$ cat src/rtl/muldiv_ctrl.sv
// muldiv_ctrl
//   Sequencer for the iterative multiply/divide unit feeding the HI/LO path.
//   Accepts MULT/MULTU/DIV/DIVU from EX, times the fixed-latency operation,
//   strobes the result (multWr) into the pipeline and requests a front-end
//   stall while a younger instruction touches HI/LO or the unit.
//
// Parameters
//   MULT_CYCLES : execution cycles for MULT/MULTU (>= 1)
//   DIV_CYCLES  : execution cycles for DIV/DIVU   (>= 1)
//   CNT_W       : counter width, 2**CNT_W > max(MULT_CYCLES, DIV_CYCLES)
//
// Ports
//   clk, rst      : clock (rising edge), asynchronous active-high reset
//   req_mult      : EX holds MULT/MULTU
//   req_div       : EX holds DIV/DIVU
//   req_signed    : signed variant
//   req_dz        : divisor operand is zero (meaningful with req_div)
//   req_hilo_rd   : EX holds MFHI/MFLO
//   req_hilo_wr   : EX holds MTHI/MTLO
//   flush         : kill the in-flight operation / block acceptance
//   unit_start    : one-cycle start pulse to the arithmetic unit
//   unit_op       : 00 MULTU, 01 MULT, 10 DIVU, 11 DIV (latched at accept)
//   busy          : FSM not idle
//   stall_req     : freeze IF/ID/EX this cycle
//   res_valid     : one-cycle result strobe (multWr)
//   div_zero      : last accepted divide had a zero divisor
//
// Handshake: EX presents a request (req_mult/req_div) and holds it while
// stall_req is high. A request is consumed at the rising edge of a cycle in
// which the FSM is IDLE and flush is low; in IDLE stall_req is always low, so
// "accepted" and "not stalled" coincide for the requesting instruction.

module muldiv_ctrl #(
    parameter int MULT_CYCLES = 4,
    parameter int DIV_CYCLES  = 32,
    parameter int CNT_W       = 6
) (
    input  logic       clk,
    input  logic       rst,
    input  logic       req_mult,
    input  logic       req_div,
    input  logic       req_signed,
    input  logic       req_dz,
    input  logic       req_hilo_rd,
    input  logic       req_hilo_wr,
    input  logic       flush,
    output logic       unit_start,
    output logic [1:0] unit_op,
    output logic       busy,
    output logic       stall_req,
    output logic       res_valid,
    output logic       div_zero
);

    typedef enum logic [1:0] {
        IDLE = 2'b00,
        RUN  = 2'b01,
        DONE = 2'b10
    } state_t;

    // Counter reload values: RUN lasts N cycles, so the counter starts at N-1
    // and the FSM leaves RUN on the edge where it reads zero.
    localparam logic [CNT_W-1:0] MULT_LOAD = CNT_W'(MULT_CYCLES - 1);
    localparam logic [CNT_W-1:0] DIV_LOAD  = CNT_W'(DIV_CYCLES - 1);

    state_t           state;
    logic [CNT_W-1:0] cnt;
    logic             accept;

    assign accept = (state == IDLE) & (req_mult | req_div) & ~flush;

    always_ff @(posedge clk or posedge rst) begin
        if (rst) begin
            state      <= IDLE;
            cnt        <= '0;
            unit_start <= 1'b0;
            unit_op    <= 2'b00;
            div_zero   <= 1'b0;
        end else begin
            // High exactly for the first RUN cycle.
            unit_start <= accept;
            case (state)
                IDLE: begin
                    if (accept) begin
                        state    <= RUN;
                        cnt      <= req_mult ? MULT_LOAD : DIV_LOAD;
                        // MULT wins when both requests are present.
                        unit_op  <= {req_div & ~req_mult, req_signed};
                        div_zero <= req_div & ~req_mult & req_dz;
                    end
                end
                RUN: begin
                    if (flush) begin
                        state <= IDLE;
                        cnt   <= '0;
                    end else if (cnt == '0) begin
                        state <= DONE;
                    end else begin
                        cnt <= cnt - 1'b1;
                    end
                end
                DONE: begin
                    // Counter is already zero here; flush or not, go idle.
                    state <= IDLE;
                end
                default: begin
                    state <= IDLE;
                    cnt   <= '0;
                end
            endcase
        end
    end

    assign busy      = (state != IDLE);
    // Includes DONE so MFHI/MFLO cannot slip past a result not yet written.
    assign stall_req = busy & (req_mult | req_div | req_hilo_rd | req_hilo_wr);
    // A flushed result must never be written back.
    assign res_valid = (state == DONE) & ~flush;

endmodule

$ cat config.mk
export PLATFORM = ihp-sg13g2
export DESIGN_NAME = muldiv_ctrl
export DESIGN_NICKNAME = d
export VERILOG_FILES = /design/src/rtl/muldiv_ctrl.sv
export SDC_FILE = /design/constraint.sdc
export NUM_CORES = 1
export LEC_CHECK = 0
export ABC_AREA = 1
export BUFFER_PORTS_ARGS = -buffer_cell sg13g2_buf_2
export CAP_MARGIN = 15
export CORE_AREA = 30 30 93 96
export CTS_CLUSTER_SIZE = 5
export DETAILED_ROUTE_END_ITERATION = 12
export DIE_AREA = 0 0 123 126
export GPL_ROUTABILITY_DRIVEN = 1
export GPL_TIMING_DRIVEN = 1
export REMOVE_ABC_BUFFERS = 1
export SLEW_MARGIN = 20
export SYNTH_ARGS = -nofsm -noshare
export SYNTH_HDL_FRONTEND = slang
export SYNTH_SLANG_ARGS = --single-unit
$ cat constraint.sdc
create_clock -name clk -period 1.15 [get_ports clk]
set_clock_uncertainty 0.2 [all_clocks]
set_input_delay 0.0575 -clock clk [delete_from_list [all_inputs] [get_ports clk]]
set_output_delay 0.0575 -clock clk [all_outputs]
set_load 0.005 [all_outputs]
==> reports/metrics.yaml, run 1 <==
status: "complete, but fails checks"
violations: "hold timing, setup timing"
layout_common_cells: "24 x nand2_1, 20 x buf_2, 14 x inv_1"
drtIter0Drc: 16
syn_area_um2: 1180
dp_hpwl_um: 1880
nets: 132
drt_wl_total_um: 2560
wl_metal3_um: 793
max_stage_delay_ps: 210
start_util: 0.294
setup_viol: 4
ys_seq_area_frac: 0.499
htreeDepth: 1
die_y_um: 126
holdPathStages: 3
grtUsageTotal: 0.0206
root_buffer: "buf_2"
firstDrtPassIters: 4
fill_cells: 279
place_congestion: 0.453
grt_max_degree: 9
wl_metal2_um: 1710
coreArea_um2: 4010
grt_first_pass_wirelength_um: 3530
p_leak_nw: 157
antenna_found_initial: 0
die_w_um: 123
post-route-drc-count: 0
cts_buffers: 3
area_growth_pct: 32.0
fp-row-count: 17
critPathCaptureType: "flip-flop"
synth_cells: 84
reg2regPathDepth: 7
period_needed_ps: 1160
worstPathRequired_ps: 1010
drive_gt1_frac: 0.289
ys_warn_count: 1
num_antenna_cells: 0
synth.avg_cell_area_um2: 14.0
slew_violations: 0
io_pins: 16
hp-class: "in2reg"
wl_metal4_um: 49
wl_per_cell_um: 21.1
via_per_inst: 5.17
path_delay_family: "simple AND/OR/NAND/NOR gates"
crit_path_start_kind: "flip-flop"
clock-sinks: 12
cts_hold_buf: 5
synth-seq-cells: 12
slowest_stage: "dfrbpq_2"
regArea_um2: 590
ant_nets: 0
min_from: "flush"
p_per_area_nw_per_um2: 925
grt-ovfl-total: 0
cts_tree: "built"
min_period_over_period: 1.01
layout_commonest_cell: "nand2_1"
cts_max_path_buffers: 2
die_area_um2: 15500
max_freq_ghz: 0.860
regToRegSetupSlack_ps: -10
slew_headroom: 0.942
tightest_slew_ps: 146
timing.final.ws_setup_ps: -13.0
cp_cell_sequence: "nor2_2, nand3_1, nor2_2, nand3_1, nand2_2, nand2_1, nand2_1"
fanout_violations: 0
max-vdd-ir-drop_v: 0.00441
grt_pass1_vias: 602
placed_cell_area_um2: 1360
num_tap_cells: 0
critPathMaxFanout: 5
cp.buffers_inverters: 0
rsz0062_at_grt: "true"
fin_area_um2: 1550
synth_cell_types: 17
path_class: "reg2reg"
drv_cap: 0
timing.rr.end: "cnt[3]$_DFFE_PP0P_"
final_hold_viol_count: 4
clk_pin_slew_ps: 70
vias: 625
holdWs_ps: -66.1
arrival_ps: 1020
multiInputGateArea_um2: 532
worstReg2RegStart: "cnt[1]$_DFFE_PP0P_"
holdPathEnd: "unit_start$_DFF_PP0_"
clock_latency_ps: 170
numPortBuffers: 15
## worst max path at each step
stage               cells after the start            endpoint          startpoint
global placement                        7  cnt[1]$_DFFE_PP0P_  cnt[1]$_DFFE_PP0P_
floorplan                               6  cnt[4]$_DFFE_PP0P_  cnt[0]$_DFFE_PP0P_
global route                            7  cnt[2]$_DFFE_PP0P_  cnt[1]$_DFFE_PP0P_
finish                                  7  cnt[3]$_DFFE_PP0P_  cnt[1]$_DFFE_PP0P_
CTS                                     7  cnt[4]$_DFFE_PP0P_  cnt[1]$_DFFE_PP0P_
detailed placement                      7  cnt[4]$_DFFE_PP0P_  cnt[1]$_DFFE_PP0P_
## power by group
group | switching (mW) | internal [mW]
clock network | 0.0824 | 0.0523
registers | 0.0621 | 0.745
logic | 0.274 | 0.222
## per-stage QoR
step	cells	total power [mW]	utilization	worst slack (ps)	TNS, ps
finish	121	1.44	0.388	-13.0	-30.0
CTS	113	1.37	0.366	8.86	0
global placement	105	1.22	0.339	62.9	0
detailed placement	105	1.22	0.339	38.1	0
floorplan	84	1.07	-	105	0
global route	121	1.51	0.388	-72.0	-435
## cell families after synthesis
family,synth area share
buffers and inverters,0.0709
AO/OA/AOI/OAI,0.0693
AND/OR/NAND/NOR,0.320
multiplexers,0.0154
flip-flops,0.499
XOR/XNOR,0.0247
## tightest hold or removal path, stage by stage
cell and delay, ps:
buf_2 80, nor3_2 60, buf_1 70
## synthesized netlist by cell type
cell / count / area (um^2)
nor2_1: 5 / 36.3
nand3_1: 3 / 27.2
nand4_1: 1 / 10.9
nand2_1: 29 / 210
inv_2: 1 / 7.26
nor3_1: 1 / 9.07
a21oi_1: 3 / 27.2
o21ai_1: 6 / 54.4
nand2_2: 1 / 10.9
inv_1: 14 / 76.2
mux2_1: 1 / 18.1
xnor2_1: 1 / 14.5
nor3_2: 3 / 49.0
xor2_1: 1 / 14.5
nor2b_2: 1 / 12.7
dfrbpq_1: 12 / 588
nor2_2: 1 / 10.9
## timing repair
item                                   4_1_cts  5_1_grt
setup endpoints to repair                    0        8
endpoints found under the hold margin       10        4
setup buffers                                0        8
gates resized for setup                      0        8
## state kept, by name, indices dropped and copies added (netlist names)
register    count
unit_start      1
state           2
cnt             6
div_zero        1
unit_op         2
## layer usage
layer | track usage | part of all wire | vias up
Metal4 | 0 | 0.019 | 0
Metal3 | 0.0236 | 0.31 | 10
Metal5 | 0 | 0 | -
Metal2 | 0.0639 | 0.67 | 270
Metal1 | - | - | 345
## cell type report
cell class                      count  share of cell area
Sequential cell                    12               0.379
Multi-Input combinational cell     57               0.342
Inverter                           15              0.0537
Timing Repair Buffer               34               0.208
Clock buffer                        3              0.0175
No activity file was read; power rests on OpenSTA's default activity.
==> run 2, diff against run 1 <==
clock period = 1.5 ns   (was 1.15 ns; I/O delays follow)
==> reports/metrics.yaml, run 2 (synthesis results as in run 1) <==
cp-startpoint: "state[1]$_DFFE_PP0P_"
wl_metal4_um: 38  # -22%
tightest_slew_ps: 245  # +98.9 ps
wl_per_cell_um: 20.6  # -2.2%
grt_first_pass_wirelength_um: 3490  # -1.0%
path_class: "reg2reg"
fanout_violations: 0  # unchanged
cts_resized: 0  # unchanged
die_y_um: 126  # unchanged
num_antenna_cells: 0  # unchanged
status: "completed"
switchingPower_mw: 0.283  # -32%
critPathMaxFanout: 6  # +1
fill_cells: 268  # -3.9%
slew_violations: 0  # unchanged
clk_pin_slew_ps: 70  # about the same
grtUsageTotal: 0.0204  # -0.000129
die_w_um: 123  # unchanged
place_ws_ps: 317  # +279 ps
cp_cell_sequence: "inv_1, nand2_2, nor3_2, nand3_1, o21ai_1, dlygate4sd3_1"
worstReg2RegStart: "state[1]$_DFFE_PP0P_"
io_pins: 16  # unchanged
drv_cap: 0  # unchanged
firstDrtPassIters: 4  # unchanged
reg2regPathDepth: 6  # -1
cts_tree: "built"
wl_metal2_um: 1460  # -14%
grt_max_degree: 8  # -1
clock_latency_ps: 170  # about the same
cts_buffers: 3  # unchanged
grt_pass1_vias: 592  # -1.7%
drtIter0Drc: 9  # -7
p_per_area_nw_per_um2: 704  # -24%
setup_viol: 0  # -4
drt_wl_total_um: 2310  # -9.5%
seqPwrFrac: 0.596  # +0.035
slew_headroom: 0.902  # -0.0395
place_congestion: 0.453  # unchanged
fp-row-count: 17  # unchanged
regToRegSetupSlack_ps: 60  # +70 ps
antenna_found_initial: 0  # unchanged
drive_gt1_frac: 0.223  # -0.0660
die_area_um2: 15500  # unchanged
critPathCaptureType: "flip-flop"
timing.rr.end: "unit_op[1]$_DFFE_PP0P_"
max_freq_ghz: 0.694  # -19%
max_stage_delay_ps: 380  # +170 ps
swShare: 0.274  # -0.0168
slowest_stage: "dlygate4sd3_1"
largest_reg_flops: 6  # unchanged
regMostFlops: "cnt"
via_per_inst: 5.38  # +4.1%
power_frac_comb: 0.301  # -0.044
largest_registers: "cnt: 6 flops, state: 2 flops, unit_op: 2 flops"
grt-ovfl-total: 0  # unchanged
finalPower_mw: 1.03  # -28%
nets: 123  # -6.8%
timing.final.ws_setup_ps: 58.9  # +71.9 ps
layout_common_cells: "29 x nand2_1, 18 x buf_2, 14 x inv_1"
wl_metal3_um: 809  # +2.0%
coreArea_um2: 4010  # unchanged
area_growth_pct: 24.7
dp_hpwl_um: 1810  # -3.7%
final_hold_viol_count: 0  # -4
worstPathRequired_ps: 1350  # +340 ps
hp-class: "in2async"
post-route-drc-count: 0  # unchanged
period_needed_ps: 1440  # +278 ps
p_int_mw: 0.750  # -26%
htreeDepth: 1  # unchanged
cts_max_path_buffers: 2  # unchanged
arrival_ps: 1290  # +270 ps
vias: 602  # -3.7%
crit_path_start_kind: "flip-flop"
p_leak_nw: 165  # +5.4%
min_period_over_period: 0.961  # -0.0506
numPortBuffers: 15  # unchanged
ant_nets: 0  # unchanged
layout_commonest_cell: "nand2_1"
pwr-share-clk: 0.103  # +0.009
max-vdd-ir-drop_v: 0.00502  # +14%
start_util: 0.294  # unchanged
root_buffer: "buf_2"
num_tap_cells: 0  # unchanged
clock-sinks: 12  # unchanged
## run 2: layer usage
metal,up-vias,global-route usage,share of wire
Metal2,267,0.0601,0.63
Metal1,325,-,-
Metal5,-,0,0
Metal3,10,0.0261,0.35
Metal4,0,0,0.016
## run 2: worst max-delay path: cells and delay by family, from the launching register on
kind	cells	cell delay [ps]
compound gates	1	60
buf+inv	2	450
flops	1	200
simple gates	3	410
## run 2: final cells by class
class / count / area [um^2] / share of cell area
Multi-Input combinational cell: 57 / 506 / 0.345
Timing Repair Buffer: 25 / 263 / 0.179
Inverter: 15 / 83.5 / 0.0569
Clock buffer: 3 / 27.2 / 0.0185
Sequential cell: 12 / 588 / 0.400
## run 2: repair_timing
action	CTS	global route
hold buffers	6	0
endpoints found under the setup margin	0	1
hold endpoints to repair	6	0
setup buffers	0	3
## run 2: power groups by stage
stage | sequential (mW) | combinational [mW] | clock (mW)
after floorplan | 0.618 | 0.202 | 0
after global placement | 0.624 | 0.290 | 0
after detailed placement | 0.629 | 0.288 | 0
after CTS | 0.616 | 0.310 | 0.110
after global routing | 0.623 | 0.354 | 0.118
final | 0.616 | 0.311 | 0.107
## run 2: worst max path at each step
stage                                   endpoint  slack (ps)  cells past startpoint
after floorplan               cnt[4]$_DFFE_PP0P_         450                      6
after global placement        cnt[4]$_DFFE_PP0P_         340                      6
after detailed placement      cnt[4]$_DFFE_PP0P_         320                      6
after CTS                 unit_op[1]$_DFFE_PP0P_          20                      7
after global routing      unit_op[1]$_DFFE_PP0P_         -10                      6
final                     unit_op[1]$_DFFE_PP0P_          60                      6
## run 2: stage by stage
stage	instance area, um^2	std cells	TNS, ps	util	hold WS (ps)
after detailed placement	1320	100	0	0.329	55.7
after floorplan	1180	84	0	-	-46.8
after global placement	1320	100	0	0.329	56.0
after CTS	1450	109	0	0.361	58.4
after global routing	1470	112	-12.1	0.366	70.9
final	1470	112	0	0.366	44.8
==> run 3, diff against run 2 <==
clock period = 1.85 ns   (was 1.5 ns; I/O delays follow)
==> reports/metrics.yaml, run 3 (synthesis results as in run 1) <==
status: "completed"
cts_buffers: 3  # unchanged
grt_first_pass_wirelength_um: 3510  # +0.60%
slew_headroom: 0.901  # about the same
drv_cap: 0  # unchanged
drive_gt1_frac: 0.229  # +0.00614
dp_hpwl_um: 1810  # unchanged
cts_max_path_buffers: 2  # unchanged
grt_pass1_vias: 599  # +1.2%
die_y_um: 126  # unchanged
largest_reg_flops: 6  # unchanged
path_class: "in2reg"
path_depth: 7  # +1
die_w_um: 123  # unchanged
hp-class: "in2reg"
start_util: 0.294  # unchanged
nets: 120  # -2.4%
slew_violations: 0  # unchanged
fin_area_um2: 1450  # -1.5%
layout_common_cells: "29 x nand2_1, 18 x buf_2, 14 x inv_1"
grtUsageTotal: 0.0206  # +0.000193
reg2regPathDepth: 6  # unchanged
drtIter0Drc: 15  # +6
coreArea_um2: 4010  # unchanged
root_buffer: "buf_2"
firstDrtPassIters: 4  # unchanged
layout_commonest_cell: "nand2_1"
min_period_over_period: 0.821
tightest_slew_ps: 247  # +2.06 ps
cp_cell_sequence: "dlygate4sd3_1, buf_2, nor2_1, nor3_2, nand3_1, dlygate4sd3_1, o21ai_1"
crit_top_cell: "dlygate4sd3_1"
drt_wl_total_um: 2320  # +0.13%
fill_cells: 270  # +0.75%
cts_resized: 0  # unchanged
rsz0062_at_grt: "false"
die_area_um2: 15500  # unchanged
placed_cell_area_um2: 1320  # unchanged
fp-row-count: 17  # unchanged
critPathCaptureType: "flip-flop"
path_delay_family: "buffers and inverters"
cts_tree: "built"
place_congestion: 0.453  # unchanged
post-route-drc-count: 0  # unchanged
io_pins: 16  # unchanged
slowest_stage: "dlygate4sd3_1"
antenna_found_initial: 0  # unchanged
arrival_ps: 1360  # +70 ps
final_hold_viol_count: 0  # unchanged
setup_viol: 0  # unchanged
fin_tns_setup_ps: 0  # unchanged
fanout_violations: 0  # unchanged
p_per_area_nw_per_um2: 575  # -18%
numPortBuffers: 15  # unchanged
grt_max_degree: 8  # unchanged
largest_registers: "cnt: 6 flops, state: 2 flops, unit_op: 2 flops"
clock-sinks: 12  # unchanged
grt-ovfl-total: 0  # unchanged
area_growth_pct: 22.8
num_antenna_cells: 0  # unchanged
critPathMaxFanout: 5  # -1
clock_latency_ps: 170  # about the same
cts_hold_buf: 6  # unchanged
max_freq_ghz: 0.659
via_per_inst: 5.38  # about the same
clk_pin_slew_ps: 70  # about the same
cp.buffers_inverters: 3  # +1
crit_path_start_kind: "primary input"
htreeDepth: 1  # unchanged
p_leak_nw: 166  # +0.74%
max-vdd-ir-drop_v: 0.00407  # -19%
vias: 586  # -2.7%
num_tap_cells: 0  # unchanged
max_stage_delay_ps: 420  # +40 ps
period_needed_ps: 1520
wl_per_cell_um: 21.2  # +2.9%
postCtsSetupBuffers: 0  # unchanged
worstPathRequired_ps: 1690  # +340 ps
holdPathStages: 6
ant_nets: 0  # unchanged
regMostFlops: "cnt"
## run 3: worst min-delay path, stage by stage
cell	delay, ps
buf_2	60
inv_1	40
nand2_1	70
nand2_1	60
nand2_1	40
nand2_1	40
## run 3: through the flow
step | instances | setup WS, ps | power [mW] | utilization | hold WS [ps]
floorplan | 84 | 805 | 0.665 | - | -29.3
finish | 109 | 331 | 0.832 | 0.361 | 54.9
detailed placement | 100 | 667 | 0.744 | 0.329 | 73.2
global placement | 100 | 688 | 0.741 | 0.329 | 73.5
global route | 109 | 275 | 0.881 | 0.361 | 57.0
CTS | 109 | 344 | 0.838 | 0.361 | 39.7
## run 3: per-layer routing
layer	track usage	wire length, um
Metal3	0.0266	804
Metal2	0.0604	1440
Metal5	0	0
Metal4	0	66
## run 3: cell type report
type / instances / area (um^2) / area share
Sequential cell: 12 / 588 / 0.407
Clock buffer: 3 / 27.2 / 0.0188
Timing Repair Buffer: 22 / 241 / 0.167
Inverter: 15 / 83.5 / 0.0577
Multi-Input combinational cell: 57 / 506 / 0.350
## run 3: final timing paths
path | startpoint | end | slack [ps]
max | req_div | unit_op[1]$_DFFE_PP0P_ | 330
min | req_mult | cnt[4]$_DFFE_PP0P_ | 50
max reg2reg | state[1]$_DFFE_PP0P_ | unit_op[1]$_DFFE_PP0P_ | 350
min reg2reg | unit_op[1]$_DFFE_PP0P_ | unit_op[1]$_DFFE_PP0P_ | 110
max in group asynchronous | rst | unit_start$_DFF_PP0_ | 1140
min in group asynchronous | rst | cnt[1]$_DFFE_PP0P_ | 60
## run 3: where the power goes
part           total (mW)  internal, mW  switching, mW
Combinational       0.245         0.109          0.136
Clock              0.0881        0.0326         0.0553
Sequential          0.499         0.460         0.0388
Total               0.832         0.602          0.230
